--- src/rtl/sobel_ctrl_pkg.sv ---
// ---------------------------------------------------------------------------
// sobel_ctrl_pkg
// Shared definitions for the Sobel frame controller slice: default field
// widths, the controller state encoding and the skid buffer depth.
// ---------------------------------------------------------------------------
package sobel_ctrl_pkg;

    // Default widths: frame dimension fields, memory address, RGB/result data.
    localparam int DIM_W_DEF  = 10;
    localparam int ADDR_W_DEF = 20;
    localparam int DATA_W_DEF = 24;

    // The skid buffer absorbs one read return plus one stalled pixel.
    localparam int SKID_DEPTH = 2;

    typedef enum logic [1:0] {
        ST_IDLE  = 2'd0,
        ST_RUN   = 2'd1,
        ST_DRAIN = 2'd2,
        ST_DONE  = 2'd3
    } state_t;

endpackage : sobel_ctrl_pkg

--- src/rtl/sobel_skid_fifo.sv ---
// ---------------------------------------------------------------------------
// sobel_skid_fifo
// Two-entry FIFO that catches pixel-memory read returns so the filter can
// stall (i_rgb_busy) without losing data already requested from memory.
//
// Ports:
//   clk, rst    clock, asynchronous active-high reset
//   push        write push_data this cycle (ignored when full and not popping)
//   push_data   entry to write
//   pop         remove the head entry this cycle (ignored when empty)
//   head        current head entry, 0 when empty
//   empty       no entries held
//   count       number of entries held (0..2)
// ---------------------------------------------------------------------------
module sobel_skid_fifo
    import sobel_ctrl_pkg::*;
#(
    parameter int DATA_W = DATA_W_DEF
) (
    input  logic              clk,
    input  logic              rst,
    input  logic              push,
    input  logic [DATA_W-1:0] push_data,
    input  logic              pop,
    output logic [DATA_W-1:0] head,
    output logic              empty,
    output logic [1:0]        count
);

    logic [DATA_W-1:0] mem [SKID_DEPTH];
    logic              wr_ptr;
    logic              rd_ptr;
    logic [1:0]        cnt;
    logic              push_ok;
    logic              pop_ok;

    assign pop_ok  = pop && (cnt != 2'd0);
    // A push into a full buffer is only legal when the head leaves the same cycle.
    assign push_ok = push && ((cnt != 2'd2) || pop_ok);

    // NOTE: the storage is reset along with the pointers so head never shows
    // stale data from an aborted frame; at two entries the cost is negligible.
    always_ff @(posedge clk or posedge rst) begin
        if (rst) begin
            for (int i = 0; i < SKID_DEPTH; i++) begin
                mem[i] <= '0;
            end
            wr_ptr <= 1'b0;
            rd_ptr <= 1'b0;
            cnt    <= 2'd0;
        end else begin
            if (push_ok) begin
                mem[wr_ptr] <= push_data;
                wr_ptr      <= ~wr_ptr;
            end
            if (pop_ok) begin
                rd_ptr <= ~rd_ptr;
            end
            cnt <= cnt + 2'(push_ok) - 2'(pop_ok);
        end
    end

    assign empty = (cnt == 2'd0);
    assign count = cnt;
    assign head  = empty ? '0 : mem[rd_ptr];

endmodule : sobel_skid_fifo

--- src/rtl/sobel_frame_ctrl.sv ---
// ---------------------------------------------------------------------------
// sobel_frame_ctrl
// Frame sequencer around a streaming Sobel filter. On start it reads
// width*height pixels from pixel memory (addresses 0..N-1), streams them to
// the filter through a 2-entry skid buffer, and writes each filter result to
// result memory (addresses 0..N-1). o_done pulses once the N-th result is
// written.
//
// Ports:
//   i_clk, i_rst              clock, asynchronous active-high reset
//   i_start                   frame request, sampled in IDLE only
//   i_width, i_height         frame size, captured on the accepted start
//   o_busy / o_done           frame in progress / one-cycle completion pulse
//   o_rd_en, o_rd_addr        pixel memory read request
//   i_rd_data                 pixel memory data, one cycle after o_rd_en
//   o_pix_vld, o_pix_data     pixel stream to the filter
//   i_pix_busy                filter back-pressure on the pixel stream
//   i_res_vld, i_res_data     result stream from the filter
//   o_res_busy                back-pressure on the result stream
//   o_wr_en, o_wr_addr,
//   o_wr_data                 result memory write (never stalls)
// ---------------------------------------------------------------------------
module sobel_frame_ctrl
    import sobel_ctrl_pkg::*;
#(
    parameter int DIM_W  = DIM_W_DEF,
    parameter int ADDR_W = ADDR_W_DEF,
    parameter int DATA_W = DATA_W_DEF
) (
    input  logic              i_clk,
    input  logic              i_rst,
    input  logic              i_start,
    input  logic [DIM_W-1:0]  i_width,
    input  logic [DIM_W-1:0]  i_height,
    output logic              o_busy,
    output logic              o_done,
    output logic              o_rd_en,
    output logic [ADDR_W-1:0] o_rd_addr,
    input  logic [DATA_W-1:0] i_rd_data,
    output logic              o_pix_vld,
    output logic [DATA_W-1:0] o_pix_data,
    input  logic              i_pix_busy,
    input  logic              i_res_vld,
    input  logic [DATA_W-1:0] i_res_data,
    output logic              o_res_busy,
    output logic              o_wr_en,
    output logic [ADDR_W-1:0] o_wr_addr,
    output logic [DATA_W-1:0] o_wr_data
);

    localparam int CNT_W = 2 * DIM_W;

    state_t            state;
    logic [CNT_W-1:0]  frame_n;      // size presented on the inputs this cycle
    logic [CNT_W-1:0]  n_total;      // size captured for the running frame
    logic [CNT_W-1:0]  n_last;
    logic [CNT_W-1:0]  rd_cnt;
    logic [CNT_W-1:0]  snd_cnt;
    logic [CNT_W-1:0]  wr_cnt;
    logic              rd_inflight;  // a read issued last cycle returns now
    logic              rd_en;
    logic              pix_xfer;
    logic              res_xfer;
    logic [2:0]        occ_next;

    logic [DATA_W-1:0] fifo_head;
    logic              fifo_empty;
    logic [1:0]        fifo_count;

    assign frame_n  = CNT_W'(i_width) * CNT_W'(i_height);
    assign n_last   = n_total - CNT_W'(1);
    assign pix_xfer = o_pix_vld && !i_pix_busy;
    assign res_xfer = i_res_vld && !o_res_busy;

    // Read issue. The occupancy used is what the buffer will hold after this
    // cycle's pop; counting the departing head as still present would halve
    // the streaming rate, while this form still bounds the buffer at two.
    // NOTE: every always_comb output gets a default first so no path can
    // leave it unassigned and infer a latch.
    always_comb begin
        occ_next = 3'd0;
        rd_en    = 1'b0;
        occ_next = {1'b0, fifo_count} - {2'b00, pix_xfer} + {2'b00, rd_inflight};
        if ((state == ST_RUN) && (rd_cnt < n_total) && (occ_next < 3'd2)) begin
            rd_en = 1'b1;
        end
    end

    sobel_skid_fifo #(
        .DATA_W (DATA_W)
    ) u_skid (
        .clk       (i_clk),
        .rst       (i_rst),
        .push      (rd_inflight),
        .push_data (i_rd_data),
        .pop       (pix_xfer),
        .head      (fifo_head),
        .empty     (fifo_empty),
        .count     (fifo_count)
    );

    // Frame sequencer. o_busy, o_done and o_res_busy are registered alongside
    // the state so they change exactly on state transitions.
    // NOTE: all sequential state uses non-blocking assignments so every flop
    // samples pre-edge values regardless of statement order.
    always_ff @(posedge i_clk or posedge i_rst) begin
        if (i_rst) begin
            state       <= ST_IDLE;
            n_total     <= '0;
            rd_cnt      <= '0;
            snd_cnt     <= '0;
            wr_cnt      <= '0;
            rd_inflight <= 1'b0;
            o_busy      <= 1'b0;
            o_done      <= 1'b0;
            o_res_busy  <= 1'b1;
        end else begin
            rd_inflight <= rd_en;
            if (rd_en) begin
                rd_cnt <= rd_cnt + CNT_W'(1);
            end
            if (pix_xfer) begin
                snd_cnt <= snd_cnt + CNT_W'(1);
            end
            if (res_xfer) begin
                wr_cnt <= wr_cnt + CNT_W'(1);
            end

            case (state)
                ST_IDLE: begin
                    if (i_start) begin
                        n_total <= frame_n;
                        rd_cnt  <= '0;
                        snd_cnt <= '0;
                        wr_cnt  <= '0;
                        o_busy  <= 1'b1;
                        if (frame_n == '0) begin
                            // Empty frame: complete without touching memory.
                            state  <= ST_DONE;
                            o_done <= 1'b1;
                        end else begin
                            state      <= ST_RUN;
                            o_res_busy <= 1'b0;
                        end
                    end
                end

                ST_RUN: begin
                    if (pix_xfer && (snd_cnt == n_last)) begin
                        // The last result cannot normally coincide with the
                        // last pixel, but finishing directly keeps it safe.
                        if (res_xfer && (wr_cnt == n_last)) begin
                            state      <= ST_DONE;
                            o_done     <= 1'b1;
                            o_res_busy <= 1'b1;
                        end else begin
                            state <= ST_DRAIN;
                        end
                    end
                end

                ST_DRAIN: begin
                    if (res_xfer && (wr_cnt == n_last)) begin
                        state      <= ST_DONE;
                        o_done     <= 1'b1;
                        o_res_busy <= 1'b1;
                    end
                end

                ST_DONE: begin
                    state  <= ST_IDLE;
                    o_done <= 1'b0;
                    o_busy <= 1'b0;
                end

                default: begin
                    state      <= ST_IDLE;
                    o_done     <= 1'b0;
                    o_busy     <= 1'b0;
                    o_res_busy <= 1'b1;
                end
            endcase
        end
    end

    assign o_rd_en    = rd_en;
    assign o_rd_addr  = ADDR_W'(rd_cnt);
    assign o_pix_vld  = !fifo_empty;
    assign o_pix_data = fifo_head;
    assign o_wr_en    = res_xfer;
    assign o_wr_addr  = ADDR_W'(wr_cnt);
    // Result data passes straight through; forced to zero outside a write.
    assign o_wr_data  = res_xfer ? i_res_data : '0;

endmodule : sobel_frame_ctrl

--- config.mk ---
export PLATFORM = asap7
export DESIGN_NAME = sobel_frame_ctrl
export DESIGN_NICKNAME = d
export VERILOG_FILES = /design/src/rtl/sobel_ctrl_pkg.sv /design/src/rtl/sobel_skid_fifo.sv /design/src/rtl/sobel_frame_ctrl.sv
export SDC_FILE = /design/constraint.sdc
export NUM_CORES = 1
export LEC_CHECK = 0
export BUFFER_PORTS_ARGS = -buffer_cell BUFx2_ASAP7_75t_R
export CORE_MARGIN = 1.5
export CORE_UTILIZATION = 33
export CORNER = BC
export CTS_BUF_LIST = BUFx4_ASAP7_75t_R
export DETAILED_ROUTE_END_ITERATION = 6
export PLACE_DENSITY = 0.56
export SLEW_MARGIN = 5
export SYNTH_ARGS = -nofsm -noshare
export SYNTH_HDL_FRONTEND = slang
export SYNTH_SLANG_ARGS = --single-unit
export TNS_END_PERCENT = 5
--- constraint.sdc ---
# times in ps, capacitances in fF
create_clock -name i_clk -period 690 [get_ports i_clk]
set_clock_uncertainty 5 [all_clocks]
set_input_delay 69 -clock i_clk [delete_from_list [all_inputs] [get_ports i_clk]]
set_output_delay 69 -clock i_clk [all_outputs]
set_load 10 [all_outputs]
--- asap7_excerpts/config.mk ---
# Some lines of asap7/config.mk
# The design's config.mk overrides what is set with ?=.
export DONT_USE_CELLS          = *x1p*_ASAP7* *xp*_ASAP7*
export DONT_USE_CELLS          += SDF* ICG*
export MIN_ROUTING_LAYER       ?= M2
export MIN_CLK_ROUTING_LAYER   ?= M4
export MAX_ROUTING_LAYER       ?= M7
--- asap7_excerpts/tech.lef ---
# Some lines of asap7/lef/asap7_tech_1x_201209.lef
LAYER M2
  TYPE ROUTING ;
  DIRECTION HORIZONTAL ;
  WIDTH 0.018 ;
  PITCH 0.045 0.036 ;
END M2
LAYER M3
  TYPE ROUTING ;
  DIRECTION VERTICAL ;
  PITCH 0.036 ;
  WIDTH 0.018 ;
END M3
LAYER M4
  TYPE ROUTING ;
  DIRECTION HORIZONTAL ;
  PITCH 0.048 ;
  WIDTH 0.024 ;
END M4
LAYER M5
  TYPE ROUTING ;
  DIRECTION VERTICAL ;
  PITCH 0.048 ;
  WIDTH 0.024 ;
END M5
LAYER M6
  TYPE ROUTING ;
  DIRECTION HORIZONTAL ;
  PITCH 0.064 ;
  WIDTH 0.032 ;
END M6
LAYER M7
  TYPE ROUTING ;
  DIRECTION VERTICAL ;
  PITCH 0.064 ;
  WIDTH 0.032 ;
  TYPE ROUTING ;
  DIRECTION VERTICAL ;
END M7
# Some lines of asap7/lef/asap7sc7p5t_28_R_1x_220121a.lef
SITE asap7sc7p5t
  CLASS CORE ;
  SIZE 0.054 BY 0.270 ;
END asap7sc7p5t
--- asap7_excerpts/setRC.tcl ---
# Some lines of asap7/setRC.tcl
# kohm/um and fF/um, for estimates until the routed wires are extracted.
set_layer_rc -layer M2 -resistance 4.62311E-02 -capacitance 1.84542E-01
set_layer_rc -layer M3 -resistance 3.63251E-02 -capacitance 1.53955E-01
set_layer_rc -layer M4 -resistance 2.03083E-02 -capacitance 1.89434E-01
set_layer_rc -layer M5 -resistance 1.93005E-02 -capacitance 1.71593E-01
set_layer_rc -layer M6 -resistance 1.18619E-02 -capacitance 1.76146E-01
set_layer_rc -layer M7 -resistance 1.25311E-02 -capacitance 1.47030E-01
set_wire_rc -signal -resistance 3.23151E-02 -capacitance 1.73323E-01
set_wire_rc -clock -resistance 5.13971E-02 -capacitance 1.44549E-01
--- asap7_excerpts/cells.lib ---
/* An excerpt, not the whole library; the values are those that the flow read. Cells: for some kinds
   of gate, the type with the most instances after synthesis (run 1). Some cells of the worst setup
   path after synthesis (run 1) are included. Some of that path's arcs have their delay table, in
   full. Further tables are examples, with their first few index points only. Units and nominal
   conditions, the same in each file, are given once. Other cells, attributes and tables are
   omitted. */
/* asap7/lib/NLDM/asap7sc7p5t_INVBUF_RVT_FF_nldm_220122.lib.gz */
library (asap7sc7p5t_INVBUF_RVT_FF_nldm_211120) {
  delay_model : table_lookup;
  capacitive_load_unit (1,ff);
  leakage_power_unit : "1pW";
  time_unit : "1ps";
  voltage_unit : "1V";
  input_threshold_pct_fall : 50;
  input_threshold_pct_rise : 50;
  nom_temperature : 0;
  nom_voltage : 0.77;
  output_threshold_pct_fall : 50;
  output_threshold_pct_rise : 50;
  slew_lower_threshold_pct_fall : 10;
  slew_lower_threshold_pct_rise : 10;
  slew_upper_threshold_pct_fall : 90;
  slew_upper_threshold_pct_rise : 90;
  operating_conditions (PVT_0P77V_0C) {
    process : 1;
    temperature : 0;
    voltage : 0.77;
  }
  cell (INVx1_ASAP7_75t_R) {
    area : 0.04374;
    leakage_power () {
      value : 32.6162;
    }
    pin (Y) {
      direction : output;
      function : "!A";
    }
    pin (A) {
      direction : input;
      capacitance : 0.683716;
    }
  }
}
/* asap7/lib/NLDM/asap7sc7p5t_OA_RVT_FF_nldm_211120.lib.gz */
library (asap7sc7p5t_OA_RVT_FF_nldm_211120) {
  lu_table_template (delay_template_7x7_x1) {
    variable_1 : input_net_transition;
    variable_2 : total_output_net_capacitance;
  }
  cell (OA21x2_ASAP7_75t_R) {
    area : 0.10206;
    pin (Y) {
      direction : output;
      function : "(A1 * B) + (A2 * B)";
      timing () {
        related_pin : "A1";
        timing_sense : positive_unate;
        timing_type : combinational;
        cell_fall (delay_template_7x7_x1) {
          index_1 ("5, 10, 20, 40, 80, 160, 320");
          index_2 ("1.44, 2.88, 5.76, 11.52, 23.04, 46.08, 92.16");
          values ( \
            "16.9888, 19.4744, 23.5925, 30.8285, 44.4644, 71.2803, 124.764", \
            "18.0556, 20.5361, 24.6566, 31.9028, 45.534, 72.3642, 125.871", \
            "20.2547, 22.7275, 26.8179, 34.0033, 47.6281, 74.5127, 127.923", \
            "23.7309, 26.284, 30.5035, 37.8566, 51.5199, 78.3427, 131.831", \
            "29.0106, 31.7012, 36.047, 43.5237, 57.2979, 84.1206, 137.581", \
            "36.7434, 39.6477, 44.2654, 51.9074, 65.7758, 92.7177, 146.326", \
            "48.0763, 51.3305, 56.2412, 64.256, 78.4745, 105.434, 158.912" \
          );
        }
      }
    }
    pin (A1) {
      direction : input;
      capacitance : 0.618357;
    }
    pin (A2) {
      direction : input;
      capacitance : 0.64849;
    }
    pin (B) {
      direction : input;
      capacitance : 0.636321;
    }
  }
}
/* asap7/lib/NLDM/asap7sc7p5t_SIMPLE_RVT_FF_nldm_211120.lib.gz */
library (asap7sc7p5t_SIMPLE_RVT_FF_nldm_250407) {
  lu_table_template (delay_template_7x7) {
    variable_1 : input_net_transition;
    variable_2 : total_output_net_capacitance;
  }
  power_lut_template (power_template_7x7) {
    variable_1 : input_transition_time;
    variable_2 : total_output_net_capacitance;
  }
  cell (AND2x2_ASAP7_75t_R) {
    area : 0.08748;
    cell_leakage_power : 91.3895;
    leakage_power () {
      value : 91.3895;
    }
    pin (Y) {
      direction : output;
      function : "(A * B)";
      internal_power () {
        related_pin : "B";
        rise_power (power_template_7x7) {
          index_1 ("5, 10");
          index_2 ("1.44, 2.88");
          values ( \
            "0.577474, 0.596758", \
            "0.568742, 0.585598" \
          );
        }
      }
    }
    pin (A) {
      direction : input;
      capacitance : 0.565527;
    }
    pin (B) {
      direction : input;
      capacitance : 0.577011;
    }
  }
  cell (AND5x1_ASAP7_75t_R) {
    area : 0.11664;
    pin (Y) {
      direction : output;
      function : "(A * B * C * D * E)";
      timing () {
        related_pin : "A";
        timing_sense : positive_unate;
        timing_type : combinational;
        cell_rise (delay_template_7x7) {
          index_1 ("5, 10, 20, 40, 80, 160, 320");
          index_2 ("5.76, 11.52, 23.04, 46.08, 92.16, 184.32, 368.64");
          values ( \
            "38.6892, 54.6222, 85.0969, 145.534, 266.199, 507.501, 990.003", \
            "39.8409, 55.7626, 86.2516, 146.653, 267.352, 508.596, 991.169", \
            "42.3615, 58.2987, 88.7789, 149.186, 269.886, 511.133, 993.703", \
            "46.6316, 62.6199, 93.1174, 153.531, 274.185, 515.468, 998.032", \
            "52.1097, 68.4059, 99.1352, 159.585, 280.261, 521.558, 1004", \
            "59.9927, 76.1255, 107.009, 167.914, 288.579, 529.832, 1012.34", \
            "71.4685, 87.565, 118.273, 179.105, 300.341, 541.629, 1024.17" \
          );
        }
      }
    }
    pin (A) {
      direction : input;
      capacitance : 0.565781;
    }
    pin (B) {
      direction : input;
      capacitance : 0.521039;
    }
    pin (C) {
      direction : input;
      capacitance : 0.519626;
    }
    pin (D) {
      direction : input;
      capacitance : 0.519304;
    }
    pin (E) {
      direction : input;
      capacitance : 0.560405;
    }
  }
  cell (NAND2x1_ASAP7_75t_R) {
    area : 0.08748;
    cell_leakage_power : 73.0228;
    leakage_power () {
      value : 73.0228;
    }
    pin (Y) {
      direction : output;
      function : "(!A) + (!B)";
    }
    pin (A) {
      direction : input;
      capacitance : 1.07898;
    }
    pin (B) {
      direction : input;
      capacitance : 1.08055;
    }
  }
  cell (OR5x1_ASAP7_75t_R) {
    area : 0.11664;
    pin (Y) {
      direction : output;
      function : "(A) + (B) + (C) + (D) + (E)";
      timing () {
        related_pin : "E";
        timing_sense : positive_unate;
        timing_type : combinational;
        cell_fall (delay_template_7x7) {
          index_1 ("5, 10, 20, 40, 80, 160, 320");
          index_2 ("0.72, 1.44, 2.88, 5.76, 11.52, 23.04, 46.08");
          values ( \
            "31.5083, 34.6834, 39.835, 48.3359, 63.0679, 90.3514, 143.77", \
            "32.3439, 35.5111, 40.6736, 49.1681, 63.9006, 91.1815, 144.6", \
            "33.7983, 36.968, 42.1233, 50.6051, 65.3382, 92.6386, 146.06", \
            "36.176, 39.3605, 44.5211, 53.0345, 67.7755, 95.0875, 148.482", \
            "39.1863, 42.4702, 47.7857, 56.4203, 71.3412, 98.781, 152.188", \
            "43.464, 46.8916, 52.3713, 61.2829, 76.4368, 104.05, 157.606", \
            "50.9656, 54.6716, 60.5459, 69.905, 85.5438, 113.487, 167.243" \
          );
        }
      }
    }
    pin (A) {
      direction : input;
      capacitance : 0.56734;
    }
    pin (B) {
      direction : input;
      capacitance : 0.522478;
    }
    pin (C) {
      direction : input;
      capacitance : 0.520474;
    }
    pin (D) {
      direction : input;
      capacitance : 0.52088;
    }
    pin (E) {
      direction : input;
      capacitance : 0.561649;
    }
  }
}
/* asap7/lib/NLDM/asap7sc7p5t_SEQ_RVT_FF_nldm_220123.lib */
library (asap7sc7p5t_SEQ_RVT_FF_nldm_220123) {
  power_lut_template (passive_power_template_7x1) {
    variable_1 : input_transition_time;
  }
  cell (DFFASRHQNx1_ASAP7_75t_R) {
    area : 0.37908;
    leakage_power () {
      value : 190.671;
    }
    pin (QN) {
      direction : output;
      function : "IQN";
    }
    pin (CLK) {
      direction : input;
      capacitance : 0.503152;
      internal_power () {
        when : "(!D * !RESETN * !SETN * !QN)";
        rise_power (passive_power_template_7x1) {
          index_1 ("5, 10, 20");
          values ( \
            "0.3345, 0.32966, 0.324972" \
          );
        }
      }
    }
    pin (D) {
      direction : input;
      capacitance : 0.623429;
    }
    pin (RESETN) {
      direction : input;
      capacitance : 0.802909;
    }
    pin (SETN) {
      direction : input;
      capacitance : 1.16446;
    }
    ff (IQN,IQNN) {
      clear : "!SETN";
      clocked_on : "CLK";
      next_state : "!D";
      preset : "!RESETN";
    }
  }
}
* After elaboration in Yosys (flattened, before gate mapping) *
Cells that the tools add are included.

storage, ports and cells
  register bits after elaboration = 138
  input port bits = 73
  output and inout port bits = 94
  word-level logic and storage cells = 103

cells by class
  add/sub/neg operators = 8
  multipliers = 1
  order comparisons = 5
  equal/unequal tests = 11
  mux-type cells = 36
  bitwise operators = 4
  reduce and logical (&&, ||, !) cells = 24

operators by type and width
  cell                                                                   count
  20-bit two-way mux                                                     9
  24-bit two-way mux                                                     6
  20-bit by 1-bit adder with 20-bit output (second input constant)       3
  48-bit bitwise mux                                                     1
  20-bit == test                                                         2
  24-bit demux with 1-bit select                                         1
  20-bit zero test                                                       1
  20-bit < comparator                                                    1
  10-bit by 10-bit multiplier with 20-bit output                         1
  20-bit by 1-bit subtractor with 20-bit output (second input constant)  1
  1-bit two-way mux                                                      11
  2-bit inequality test (second input constant)                          5
  1-bit logical AND                                                      9
  2-bit two-way mux                                                      4
  2-bit case mux with 4 select lines                                     1
  3-bit AND reduction                                                    2
  2-bit == test (second input constant)                                  2
  2-bit >= comparator (second input constant)                            2
  2-bit zero test                                                        2
  1-bit inverter with 2-bit output                                       2
  1-bit case mux with 4 select lines                                     1
  2-bit AND reduction                                                    2
  4-bit AND reduction                                                    1
  2-bit nonzero test                                                     2
  14 further kinds                                                       17

* Depth between registers and ports, before layout *
Gate-level depths: netlist (run 1).

  word-level depth = 11
  gate-level depth with buffers = 23
  mapped depth without buffers = 22

* Hierarchy *
Synthesis (run 1) repeated with hierarchy kept, for this count alone.

second synthesis, totals
  cell total of the unflattened synthesis = 1561
  area total of the unflattened synthesis = 195.445 µm²

modules (own cells, without submodules)
  module            times used  cells an instance  area an instance (µm²)  sequential area each (µm²)
  sobel_frame_ctrl  1           1205               146.544                 32.601
  sobel_skid_fifo   1           356                48.901                  19.712

* Least setup slack after synthesis (run 1) *
Ideal clock, no wire load.

  path type = input port to flip-flop
  start = in i_height[4]
  end = reg o_done
  library setup time = 14.8 ps
  arrival = 606.8 ps
  required time = 670.2 ps
  setup slack = 63.4 ps
  stages on the path = 21
  buffers on the path = 1
  cells stage by stage = BUFx2 > AND2x2 > FAx1 > INVx1 > FAx1 > INVx1 > FAx1 > INVx1 > FAx1 > INVx1 > FAx1 > OA211x2 > AO21x1 > OR5x1 > OA211x2 > OA21x2 > OR2x2 > AOI21x1 > XNOR2x2 > AND5x1 > OA31x2

on the way
  cells in the longest elaborated chain, start to end = 4

ends and longest elaborated chain
  item                                            RTL line                 source
  start, declared                                 sobel_frame_ctrl.sv:34   input logic [DIM_W-1:0] i_height,
  10-bit by 10-bit multiplier with 20-bit output  sobel_frame_ctrl.sv:70   assign frame_n = CNT_W'(i_width) * CNT_W'(i_height);
  20-bit zero test                                sobel_frame_ctrl.sv:137  if (frame_n == '0) begin
  2-bit inequality test (no source line)          n/a
  3-bit AND reduction (no source line)            n/a
  end signal, assigned                            sobel_frame_ctrl.sv:140  o_done <= 1'b1;
  end signal, assigned                            sobel_frame_ctrl.sv:154  o_done <= 1'b1;
  end signal, assigned                            sobel_frame_ctrl.sv:165  o_done <= 1'b1;
  end, declared                                   sobel_frame_ctrl.sv:36   output logic o_done,

Every way passes these cells.
A chain may end at the register's enable or synchronous reset.

* Worst setup path in the final report (run 1) *
  start = in i_width[3]
  end = reg o_res_busy

on the way
  cells in the longest elaborated chain, start to end = 4

ends and longest elaborated chain
  item                                            RTL line                 source
  start, declared                                 sobel_frame_ctrl.sv:33   input logic [DIM_W-1:0] i_width,
  10-bit by 10-bit multiplier with 20-bit output  sobel_frame_ctrl.sv:70
  20-bit zero test                                sobel_frame_ctrl.sv:137
  2-bit inequality test (no source line)          n/a
  4-bit AND reduction (no source line)            n/a
  end signal, assigned                            sobel_frame_ctrl.sv:143  o_res_busy <= 1'b0;
  end signal, assigned                            sobel_frame_ctrl.sv:155  o_res_busy <= 1'b1;
  end signal, assigned                            sobel_frame_ctrl.sv:166  o_res_busy <= 1'b1;
  end, declared                                   sobel_frame_ctrl.sv:45   output logic o_res_busy,

Every way passes these cells.

* The excerpt's cells in the synthesized netlist (run 1) *
instances and area
  library cell      count  total area (µm²)
  INVx1             175    7.654
  DFFASRHQNx1       138    52.313
  AND2x2            133    11.635
  NAND2x1           130    11.372
  OA21x2            80     8.165
  AND5x1            8      0.933
  OR5x1             8      0.933
  other types (34)  632    77.624
  total             1304   170.630

* Slew, load and delay along the worst setup path after synthesis (run 1) *
Ideal clock, no wire load.

start of the path
  path type = input port to flip-flop
  input arrival = 69.0 ps

arcs
  library cell  timing arc  edge in and out  input slew (ps)  output load (fF)  cell delay (ps)  output arrival (ps)
  BUFx2         A->Y        rise->rise       0.0              6.71              19.0             88.0
  AND2x2        B->Y        rise->rise       22.7             2.24              20.5             108.5
  FAx1          B->SN       rise->fall       11.1             0.68              27.2             135.8
  INVx1         A->Y        fall->rise       19.4             2.24              13.9             149.6
  FAx1          B->SN       rise->fall       17.9             0.68              29.2             178.8
  INVx1         A->Y        fall->rise       19.4             2.24              13.9             192.7
  FAx1          B->CON      rise->fall       17.9             0.68              15.7             208.4
  FAx1          CON->SN     fall->rise       19.0             0.68              12.4             220.8
  INVx1         A->Y        rise->fall       26.7             2.24              13.7             234.5
  FAx1          B->CON      fall->rise       17.0             4.24              36.9             271.4
  FAx1          CON->SN     rise->fall       63.2             0.68              15.6             286.9
  INVx1         A->Y        fall->rise       22.4             2.24              14.6             301.6
  FAx1          B->SN       rise->fall       18.6             4.18              73.0             374.6
  OA211x2       A2->Y       fall->fall       63.1             0.63              35.5             410.1
  AO21x1        B->Y        fall->fall       10.3             1.75              19.2             429.2
  OR5x1         E->Y        fall->fall       13.2             0.43              31.5             460.8
  OA211x2       B->Y        fall->fall       10.6             1.54              27.5             488.3
  OA21x2        A1->Y       fall->fall       11.5             2.98              21.0             509.3
  OR2x2         B->Y        fall->fall       11.9             1.24              18.0             527.3
  AOI21x1       A1->Y       fall->rise       7.5              2.10              11.3             538.5
  XNOR2x2       B->Y        rise->rise       17.9             0.56              22.5             561.0
  AND5x1        A->Y        rise->rise       6.5              1.16              26.3             587.3
  OA31x2        A3->Y       rise->rise       14.8             0.62              19.5             606.8

at the end point
  arrival = 606.8 ps
  required time = 670.2 ps
  setup slack = 63.4 ps

==> results of run 1 <==
==> logic make-up after synthesis <==
logic type | Yosys count | synth area share, %
simple gates | 480 | 25.5
buf+inv | 248 | 7.69
xor+xnor | 140 | 13.2
compound gates | 223 | 14.7
fa+ha+maj | 74 | 8.25
other cells | 1 | 0.0256
flops | 138 | 30.7
==> registers in the layout, summed over array words and instances, names as in the netlist <==
register and flops:
u_skid.mem 48, n_total 20, o_rd_addr 20, o_wr_addr 20
snd_cnt 20, state 2, u_skid.count 2, o_busy 1
o_done 1, o_res_busy 1, rd_inflight 1, u_skid.rd_ptr 1
u_skid.wr_ptr 1
==> report_power, final <==
part	leakage (nW)	internal [mW]	total (mW)	switching [mW]
combinational	111	0.358	0.693	0.335
sequential	17.0	0.251	0.262	0.0111
clock	2.01	0.0753	0.187	0.112
==> worst max-delay path: cells and delay by family <==
kind	cells	cell delay, ps
xor+xnor	1	22
compound gates	6	111
simple gates	4	106
fa+ha+maj	5	217
buf+inv	6	101
==> metrics by stage <==
step | area, µm² | hold WS (ps)
2_1_floorplan | 177 | 39.8
3_3_place_gp | 189 | 41.9
3_5_place_dp | 189 | 42.1
4_1_cts | 191 | 16.8
5_1_grt | 191 | 15.2
6_report | 191 | 20.8
==> per-layer routing <==
layer	up-vias	GRT usage [%]
M7	-	0
M6	0	0
M5	0	2.20
M4	127	1.59
M3	519	13.1
M2	6830	16.4
M1	4458	-
==> final cells by class <==
class,count,area [µm²],share of cell area [%]
Clock buffer,20,2.04,1.07
Clock inverter,12,0.787,0.411
Inverter,175,7.68,4.01
Multi-Input combinational cell,917,105,55.0
Sequential cell,138,52.3,27.3
Tap cell,166,4.84,2.53
Tie cell,138,6.04,3.15
Timing Repair Buffer,171,12.5,6.55
==> worst min path at each step <==
stage	startpoint	endpoint	slack [ps]	depth (start not counted)
floorplan	o_rd_addr[19]$_DFF_PP0_	o_rd_addr[19]$_DFF_PP0_	40	1
global placement	o_rd_addr[19]$_DFF_PP0_	o_rd_addr[19]$_DFF_PP0_	42	1
detailed placement	o_rd_addr[19]$_DFF_PP0_	o_rd_addr[19]$_DFF_PP0_	42	1
CTS	i_rd_data[6]	u_skid.mem[30]$_DFFE_PP0P_	17	2
global route	i_rd_data[7]	u_skid.mem[31]$_DFFE_PP0P_	15	2
finish	i_rd_data[6]	u_skid.mem[30]$_DFFE_PP0P_	21	2
==> placed cells by master, fill, tap and decap left out, drive strengths merged, types with 5 or more instances in the layout <==
master,netlist,layout
BUF,73,191
OR5,8,8
XNOR2,106,106
AND3,82,82
OR3,39,39
MAJ,14,14
OR2,28,28
OAI21,21,21
OA21,80,80
NOR2,26,26
TIEHI,1,138
INV,175,187
FA,60,60
AOI21,14,14
NAND3,5,5
DFFASRHQN,138,138
AOI211,7,7
OA211,43,43
AO21,35,35
AND2,134,134
AND4,6,6
OR4,13,13
AO22,7,7
XOR2,34,34
NAND2,130,130
AND5,8,8
==> qor.log, run 1 <==
qor: detailed_routing.routed_via_density 6.87
qor: detailed_routing.wl_m4 237 µm
qor: place.numPlacedInstances 1705
qor: sta.tightest_slew 247 ps
qor: clock_network.ctsResizeCount 0
qor: setup_path.setup.reg_to_reg.worst_slack 249 ps
qor: global_routing.grt_pass1_wl 5900 µm
qor: worst_hold_path.hp-class in -> reg
qor: setup_path.crit_required 724 ps
qor: logic_synthesis.synth_cells 1304
qor: logic_synthesis.yosysTopAreaCellShare 30.7%
qor: run_status.status complete, no violations
qor: finish.fillerInstances 2538
qor: logic_synthesis.synth_cell_types 41
qor: sta.finalCriticalPeriod 598 ps
qor: detailed_routing.drt_initial_violations 247
qor: sta.fin_setup_tns 0 ps
qor: setup_path.worstRegToRegCells 10
qor: pwr.power.density 5970 nW/µm²
qor: detailed_routing.highest_layer M5
qor: place.detailedPlace.worstSlack 32.6 ps
qor: pwr.total_power 1.14 mW
qor: die.placementRows 83
qor: logic_synthesis.yosys.area.top_type DFFASRHQNx1
qor: finish.finalCoreUtilization 37.7%
qor: finish.antenna-diode-count 0
qor: sta.finalHoldViolCount 0
qor: sta.final_max_slew_viol_count 0
qor: clock_network.post_cts.repair.setup_buffers 0
qor: logic_synthesis.yosys-top-cells-count INVx1, DFFASRHQNx1, AND2x2, NAND2x1, XNOR2x2
qor: detailed_routing.m3_routed_wirelength 1760 µm
qor: global_routing.grt_use_total 6.80%
qor: clock_network.clock_tree.root_cell BUFx4
qor: clock_network.ctsHtreeMaxLevel 4
qor: global_routing.total_overflow_reported_by_the_global_router 0
qor: finish.fin_cells 1737
qor: logic_synthesis.yosys_most_used_dff DFFASRHQNx1
qor: global_routing.grt_max_degree 83
qor: pwr.cellLeakagePower 130 nW
qor: finish.final_layout_size_suffix_gt1_share 42.1%
qor: clock_network.clock_tree.buffer_depth 2
qor: finish.design.final.nets 1691
qor: setup_path.crit_slowest_cell FAx1
qor: logic_synthesis.syn_area 171 µm²
qor: clock_network.tritoncts.num_buffers 17
qor: setup_path.worst_path_largest_cell_delay 71 ps
qor: detailed_routing.drt_wl_total 3730 µm
qor: logic_synthesis.number_of_flip_flops_and_latches_in_the_synthesized_netlist 138
qor: logic_synthesis.synth_warnings 1
qor: global_routing.number_of_global_route_vias_before_repair 11000
qor: setup_path.setup.worst_path.end_class flop
qor: detailed_routing.drtPass1Iterations 5
qor: clock_network.tritoncts done
qor: detailed_routing.drt.antenna.violating_nets 0
qor: detailed_routing.drt-m2-wl 1580 µm
qor: setup_path.cp_cell_sequence BUFx2 > AND2x2 > FAx1 > INVx1 > FAx1 > INVx1 > FAx1 > INVx1 > FAx1 > INVx1 > FAx1 > BUFx3 > OA222x2 > OA21x2 > OR5x1 > OA211x2 > OA21x2 > OR2x2 > AOI21x1 > XOR2x2 > OR5x1 > AOI221x1
qor: run.max_cap_violations 0
qor: setup_path.critical_path_origin i_width[3]
qor: finish.area_delta_synth_final 12.2%
qor: die.design.die.area 662 µm²
qor: die.placeableCoreArea 508 µm²
qor: clock_network.worstSkewPairLatency 57 ps
qor: logic_synthesis.post_synth_main_area_contributors DFFASRHQNx1, XNOR2x2, FAx1
qor: clock_network.clk_pin_slew_worst_paths 17 ps
qor: detailed_routing.routed-via-count 11900
qor: setup_path.crit_type in -> reg
qor: setup_path.worst_r2r_endpoint o_wr_addr[18]$_DFF_PP0_
qor: detailed_routing.routedWlPerCell 2.15 µm
qor: place.detailedPlacementHpwl 2920 µm
qor: place.port_buffers 166
qor: pwr.vdd.ir_drop.worst 2550 µV
qor: setup_path.critical_path_arrival 632 ps
qor: clock_network.cts_hold_buf 0
qor: detailed_routing.drc 0
qor: setup_path.crit_top_cell FAx1
qor: logic_synthesis.most_repeated_cell_in_the_gate_level_netlist_after_synthesis INVx1
qor: die.design.portCount 167
qor: die.die_h 25.7 µm
qor: die.die_w 25.7 µm
qor: sta.max_freq 1670 MHz
qor: sta.max-slew-margin-rel 22.9%
qor: setup_path.start_kind input pin
qor: sta.final_min_period_over_clock_period 86.7%
qor: die.start_util 33.6%
qor: clock_network.clock_sinks 138
qor: sta.grt_setup_unrepaired no
qor: setup_path.largest_fanout_on_the_critical_path 11
qor: logic_synthesis.async_s_r_ff_share_synth 100%
qor: logic_synthesis.synth-seq-area-share 30.7%
qor: setup_path.worst_setup_path_endpoint o_res_busy$_DFFE_PP1P_
qor: place.place.gp.congestion 0.548
qor: sta.post-route-worst-setup-slack 91.7 ps
qor: setup_path.regToRegStartpoint o_res_busy$_DFFE_PP1P_
qor: logic_synthesis.syn-mean-instance-area 0.131 µm²
qor: sta.setup-violations-final 0
Power figures use the tool's default switching activity.
==> run 2: changes to the inputs <==
--- a/config.mk
+++ b/config.mk
@@ -12,6 +12,7 @@
 export CTS_BUF_LIST = BUFx4_ASAP7_75t_R
 export DETAILED_ROUTE_END_ITERATION = 6
 export PLACE_DENSITY = 0.56
+export RECOVER_POWER = 100
 export SLEW_MARGIN = 5
 export SYNTH_ARGS = -nofsm -noshare
 export SYNTH_HDL_FRONTEND = slang
==> run 2 against run 1 <==
  * The flow now finishes with violations (capacitance limit, slew limit)
  * Core utilization about the same
  * Register-to-register slack is essentially flat
  * Clock power is essentially flat
  * Combinational power about the same
  * Worst hold slack barely moved
  * Setup slack worse by 1.7 ps
  * Count of clock-buffer cells in the layout unchanged
  * Die area unchanged
  * Flip-flop and latch count is the same
  * Critical path depth unchanged
  * Sequential share of layout area about the same
  * Via count about the same
  * Largest cell class unchanged
  * Largest power group unchanged
==> qor.log, run 2 (same netlist as run 1, synthesis figures left out) <==
qor: run.max_cap_violations 1
qor: finish.fillerInstances 2540
qor: clock_network.ctsResizeCount 0
qor: finish.layout.cells.most_common_list INVx1, BUFx2, DFFASRHQNx1, TIEHIx1, AND2x2
qor: finish.largest_register_ff_count 48
qor: detailed_routing.drc 0
qor: setup_path.largest_fanout_on_the_critical_path 11
qor: clock_network.cts_hold_buf 0
qor: sta.final_max_slew_viol_count 83
qor: die.die_h 25.7 µm
qor: place.detailedPlacementHpwl 2920 µm
qor: sta.tightest_slew 560 ps
qor: global_routing.total_overflow_reported_by_the_global_router 0
qor: sta.setup-violations-final 0
qor: finish.area_delta_synth_final 12.1%
qor: die.placementRows 83
qor: place.port_buffers 166
qor: finish.design.final.nets 1691
qor: detailed_routing.routed-via-count 11900
qor: clock_network.clock_tree.root_cell BUFx4
qor: clock_network.ctsHtreeMaxLevel 4
qor: finish.fin_cells 1737
qor: clock_network.clock_sinks 138
qor: sta.fin_setup_tns 0 ps
qor: finish.finalCoreUtilization 37.6%
qor: detailed_routing.drt.antenna.violating_nets 0
qor: finish.antenna-diode-count 0
qor: sta.grt_setup_unrepaired no
qor: die.design.die.area 662 µm²
qor: die.placeableCoreArea 508 µm²
qor: detailed_routing.drt_wl_total 3730 µm
qor: sta.finalCriticalPeriod 600 ps
qor: clock_network.clk_pin_slew_worst_paths 17 ps
qor: global_routing.grt_pass1_wl 5900 µm
qor: clock_network.tritoncts.num_buffers 17
qor: pwr.power.density 5970 nW/µm²
qor: detailed_routing.drt_initial_violations 249
qor: sta.final_min_period_over_clock_period 87.0%
qor: global_routing.grt_max_degree 83
qor: die.design.portCount 167
qor: place.post_dp_cell_area 189 µm²
qor: global_routing.grt_use_total 6.80%
qor: clock_network.post_cts.repair.setup_buffers 0
qor: worst_hold_path.hp-class in -> reg
qor: clock_network.worstSkewPairLatency 57 ps
qor: finish.final_cell_area 191 µm²
qor: setup_path.crit_type in -> reg
qor: clock_network.tritoncts done
qor: finish.area_occupied_by_multi_input_gates 105 µm²
qor: setup_path.worst_path_largest_cell_delay 70 ps
qor: die.die_w 25.7 µm
qor: setup_path.setup.worst_path.end_class flop
qor: detailed_routing.routedWlPerCell 2.15 µm
qor: setup_path.cp_cell_sequence BUFx2 > AND2x2 > FAx1 > INVx1 > FAx1 > INVx1 > FAx1 > INVx1 > FAx1 > INVx1 > FAx1 > BUFx2 > OA222x2 > OA21x2 > OR5x1 > OA211x2 > OA21x2 > OR2x2 > AOI21x1 > XOR2x2 > OR5x1 > AOI221x1
qor: setup_path.crit_required 724 ps
qor: detailed_routing.drtPass1Iterations 5
qor: run_status.violations capacitance limit, slew limit
qor: setup_path.start_kind input pin
qor: place.numPlacedInstances 1705
qor: setup_path.crit_top_cell FAx1
qor: finish.max_flop_register u_skid.mem
qor: die.start_util 33.6%
qor: sta.max_freq 1670 MHz
qor: pwr.vdd.ir_drop.worst 2550 µV
qor: finish.register_area 52.3 µm²
qor: finish.layout.cells.most_common INVx1
qor: clock_network.clock_tree.buffer_depth 2
qor: sta.max-slew-margin-rel -75.0%
qor: global_routing.number_of_global_route_vias_before_repair 11000
qor: setup_path.crit_slowest_cell FAx1
qor: run_status.status complete, but fails checks
qor: setup_path.critical_path_arrival 634 ps
qor: finish.final_layout_size_suffix_gt1_share 41.7%
qor: detailed_routing.routed_via_density 6.86
qor: pwr.cellLeakagePower 129 nW
qor: place.place.gp.congestion 0.548
qor: sta.finalHoldViolCount 0
## run 2: cell count changes in the layout (fill, tap and decap cells not counted)
cell     delta
NAND2x1     +1
OR3x2       -5
INVx3       -1
NAND2x2     -1
OR3x1       +5
BUFx3       -3
INVx1       +1
BUFx2       +3
## run 2: through the flow
step	hold WS (ps)	setup slack, ps	total power [mW]
CTS	16.8	94.2	1.15
detailed placement	42.1	32.6	0.967
global route	15.2	63.6	1.19
floorplan	39.8	63.4	0.917
global placement	41.9	36.3	0.963
finish	20.8	89.9	1.14
## run 2: final timing paths
kind	from	end	slack, ps	cells after the start
max reg2reg	o_res_busy$_DFFE_PP1P_	o_wr_addr[18]$_DFF_PP0_	249	10
max	i_width[3]	o_res_busy$_DFFE_PP1P_	90	22
min in group asynchronous	i_rst	o_wr_addr[11]$_DFF_PP0_	131	2
min	i_rd_data[6]	u_skid.mem[30]$_DFFE_PP0P_	21	2
max in group asynchronous	i_rst	u_skid.mem[12]$_DFFE_PP0P_	314	3
min reg2reg	o_rd_addr[19]$_DFF_PP0_	o_rd_addr[19]$_DFF_PP0_	43	1
## run 2: where the power goes
| part | total, mW | internal (mW) | switching (mW) | leakage, nW |
|---|---|---|---|---|
| combinational | 0.692 | 0.357 | 0.335 | 110 |
| sequential | 0.263 | 0.252 | 0.0112 | 17.0 |
| clock | 0.187 | 0.0753 | 0.112 | 2.01 |
## run 2: final cells by class
type,instances,area share (%)
Clock buffer,20,1.07
Clock inverter,12,0.412
Inverter,175,4.00
Multi-Input combinational cell,917,54.9
Sequential cell,138,27.4
Tap cell,166,2.53
Tie cell,138,3.16
Timing Repair Buffer,171,6.53
## run 2: routing by layer
layer | share of wire (%) | global-route usage [%] | routed length [µm] | vias to the layer above
M4 | 6.4 | 1.59 | 238 | 127
M2 | 42 | 16.4 | 1580 | 6818
M1 | - | - | - | 4458
M7 | 0 | 0 | 0 | -
M5 | 4.0 | 2.20 | 150 | 0
M6 | 0 | 0 | 0 | 0
M3 | 47 | 13.1 | 1760 | 520
## run 2: worst max-delay path, delay by kind of cell
kind	cells	cell delay, ps
AO/OA/AOI/OAI	6	112
XOR/XNOR	1	22
adder cells (fa/ha/maj)	5	216
buffers and inverters	6	103
AND/OR/NAND/NOR	4	106
==> run 3: changes to the inputs <==
--- a/config.mk
+++ b/config.mk
@@ -11,10 +11,11 @@
 export CORNER = BC
 export CTS_BUF_LIST = BUFx4_ASAP7_75t_R
 export DETAILED_ROUTE_END_ITERATION = 6
-export PLACE_DENSITY = 0.56
 export RECOVER_POWER = 100
 export SLEW_MARGIN = 5
 export SYNTH_ARGS = -nofsm -noshare
 export SYNTH_HDL_FRONTEND = slang
+export SYNTH_HIERARCHICAL = 1
+export SYNTH_MINIMUM_KEEP_SIZE = 0
 export SYNTH_SLANG_ARGS = --single-unit
 export TNS_END_PERCENT = 5
==> run 3 against run 2 <==
  * The run still ends with capacitance limit, slew limit unresolved
  * Via count is 20% higher
  * Worst hold slack better by 4.7 ps
  * Flip-flop and latch count stayed put
  * Setup slack worse by 38 ps
  * Register-to-register slack worse by 75 ps
  * Core utilization is 0.91 points lower
  * Cell area is 12% higher
  * Clock power is 5% higher
  * Critical endpoint unchanged
  * Largest power group unchanged
==> qor.log, run 3 <==
qor: run_status.status complete, but fails checks
qor: run_status.violations capacitance limit, slew limit
qor: global_routing.number_of_global_route_vias_before_repair 13400
qor: die.start_util 33.5%
qor: logic_synthesis.synth_cells 1561
qor: detailed_routing.routedWlPerCell 2.25 µm
qor: detailed_routing.drt.antenna.violating_nets 0
qor: clock_network.ctsResizeCount 0
qor: sta.setup-violations-final 0
qor: setup_path.critical_path_depth 20
qor: logic_synthesis.syn_area 195 µm²
qor: sta.grt_setup_unrepaired no
qor: logic_synthesis.yosys-top-cells-count INVx1, DFFASRHQNx1, AND3x1, AND2x2, NAND2x1
qor: clock_network.clock_sinks 138
qor: setup_path.crit_slowest_cell FAx1
qor: global_routing.grt_use_total 7.18%
qor: sta.timing.hold.ws 25.5 ps
qor: finish.max_flop_register u_skid/mem
qor: logic_synthesis.post_synth_main_area_contributors DFFASRHQNx1, XNOR2x2, FAx1
qor: sta.final_max_slew_viol_count 68
qor: finish.fillerInstances 2880
qor: pwr.power.density 5440 nW/µm²
qor: finish.design.final.nets 1928
qor: detailed_routing.wl_m4 409 µm
qor: sta.fin_setup_tns 0 ps
qor: finish.antenna-diode-count 0
qor: place.place.gp.congestion 0.549
qor: die.die_h 27.3 µm
qor: clock_network.ctsHtreeMaxLevel 4
qor: finish.register_area 52.3 µm²
qor: die.placementRows 89
qor: detailed_routing.routed-via-count 14300
qor: sta.final_min_period_over_clock_period 92.4%
qor: clock_network.tritoncts done
qor: setup_path.path_buf_inv 4
qor: finish.area_occupied_by_multi_input_gates 125 µm²
qor: finish.layout.cells.most_common_list INVx1, BUFx2, DFFASRHQNx1, TIEHIx1, AND3x1
qor: finish.final_layout_size_suffix_gt1_share 35.3%
qor: detailed_routing.routed_via_density 7.23
qor: worst_hold_path.hp-class in -> reg
qor: setup_path.critical-path-top-delay-family adder cells
qor: die.design.portCount 167
qor: sta.max-slew-margin-rel -20.5%
qor: logic_synthesis.yosysTopAreaCellShare 26.8%
qor: detailed_routing.drt_initial_violations 292
qor: clock_network.tritoncts.num_buffers 17
qor: place.detailedPlace.worstSlack -1.60 ps
qor: clock_network.cts_hold_buf 0
qor: global_routing.grt_max_degree 68
qor: pwr.power_frac_seq 19.6%
qor: pwr.total_power 1.17 mW
qor: run.max_cap_violations 1
qor: clock_network.post_cts.repair.setup_buffers 0
qor: die.die_w 27.3 µm
qor: logic_synthesis.number_of_flip_flops_and_latches_in_the_synthesized_netlist 138
qor: clock_network.clock_tree.buffer_depth 2
qor: setup_path.setup.worst_path.end_class flop
qor: setup_path.critical_path_origin i_height[1]
qor: pwr.cellLeakagePower 142 nW
qor: setup_path.worstRegToRegCells 13
qor: finish.layout.cells.most_common INVx1
qor: detailed_routing.m3_routed_wirelength 2270 µm
qor: logic_synthesis.most_repeated_cell_in_the_gate_level_netlist_after_synthesis INVx1
qor: logic_synthesis.yosys.area.top_type DFFASRHQNx1
qor: sta.post-route-worst-setup-slack 52.4 ps
qor: worst_hold_path.min_from i_start
qor: place.port_buffers 166
qor: pwr.internal_dissipation 0.667 mW
qor: setup_path.worst_path_largest_cell_delay 78 ps
qor: detailed_routing.drt-m2-wl 1690 µm
qor: global_routing.grt_pass1_wl 6960 µm
qor: place.detailedPlacementHpwl 3440 µm
qor: finish.largest_register_ff_count 48
qor: sta.finalHoldViolCount 0
qor: pwr.power_switching_share 42.7%
qor: setup_path.cp_cell_sequence BUFx2 > NAND2x1 > FAx1 > FAx1 > INVx1 > FAx1 > INVx1 > FAx1 > INVx1 > FAx1 > XNOR2x2 > OR3x1 > OA211x2 > OA21x2 > XNOR2x1 > OR4x1 > OR4x1 > OR5x1 > OR4x1 > AOI221x1
qor: logic_synthesis.async_s_r_ff_share_synth 100%
qor: setup_path.crit_top_cell FAx1
qor: global_routing.total_overflow_reported_by_the_global_router 0
qor: logic_synthesis.synth_cell_types 44
qor: setup_path.regToRegStartpoint u_skid/count[0]$_DFF_PP0_
qor: logic_synthesis.yosys_most_used_dff DFFASRHQNx1
qor: die.placeableCoreArea 584 µm²
qor: pwr.power.combinational.fraction 63.5%
qor: pwr.switching_power_total 0.498 mW
qor: sta.max_freq 1570 MHz
qor: setup_path.crit_type in -> reg
qor: detailed_routing.drc 0
qor: die.design.die.area 747 µm²
qor: pwr.vdd.ir_drop.worst 2660 µV
qor: finish.area_delta_synth_final 9.71%
qor: logic_synthesis.synth_warnings 33
qor: pwr.clkPwrFrac 16.9%
qor: setup_path.critical_path_arrival 672 ps
qor: sta.tightest_slew 386 ps
qor: detailed_routing.drtPass1Iterations 5
qor: setup_path.start_kind input pin
qor: detailed_routing.drt_wl_total 4470 µm
qor: clock_network.worstSkewPairLatency 59 ps
qor: logic_synthesis.synth-seq-area-share 26.8%
qor: sta.finalCriticalPeriod 638 ps
qor: setup_path.largest_fanout_on_the_critical_path 13
qor: setup_path.crit_required 725 ps
qor: worst_hold_path.hold-path-cell-count 2
qor: logic_synthesis.syn-mean-instance-area 0.125 µm²
qor: clock_network.clock_tree.root_cell BUFx4
qor: clock_network.clk_pin_slew_worst_paths 17 ps
run 3: logic make-up after synthesis:
family / count (synthesis) / share of synthesized area (%)
fa+ha+maj: 76 / 7.34
other cells: 2 / 0.0448
buf+inv: 321 / 9.42
flops: 138 / 26.8
compound gates: 286 / 17.4
xor+xnor: 132 / 10.8
simple gates: 606 / 28.2
run 3: path summary, 6_finish.rpt:
path / endpoint / slack, ps
setup / recovery: o_res_busy$_DFFE_PP1P_ / 52
hold / removal: state[0]$_DFFE_PP0P_ / 26
setup reg to reg: snd_cnt[18]$_DFF_PP0_ / 174
hold reg to reg: u_skid/mem[40]$_DFFE_PP0P_ / 34
max in group asynchronous: o_rd_addr[10]$_DFF_PP0_ / 475
min in group asynchronous: u_skid/mem[7]$_DFFE_PP0P_ / 57
run 3: power groups by stage:
stage / logic (mW) / registers, mW / clock network [mW]
3_3_place_gp: 0.738 / 0.235 / 0
2_1_floorplan: 0.680 / 0.235 / 0
4_1_cts: 0.743 / 0.228 / 0.201
5_1_grt: 0.776 / 0.228 / 0.211
3_5_place_dp: 0.743 / 0.235 / 0
6_report: 0.740 / 0.228 / 0.197
run 3: routing by layer:
metal  GRT usage [%]  part of all wire, %  up-vias
M1                 -                    -     5431
M2              16.1                   38     8173
M3              15.1                   51      666
M4              2.31                  9.2       72
M5              1.40                  2.1        0
M6                 0                    0        0
M7                 0                    0        -
run 3: final cells by class:
type	instances	share of cell area [%]
inverters	214	4.40
multi-input cells	1100	58.1
flip-flops and latches	138	24.4
clock inverters	13	0.646
clock buffers	17	0.809
tie cells	138	2.81
repair buffers	186	6.42
well taps	178	2.42
run 3: stage by stage:
stage / cell area (µm²) / utilization [%] / cells
finish: 214 / 36.7 / 1984
floorplan: 201 / - / 1697
global placement: 212 / 36.2 / 1954
global route: 214 / 36.7 / 1984
detailed placement: 212 / 36.2 / 1954
CTS: 215 / 36.8 / 1984
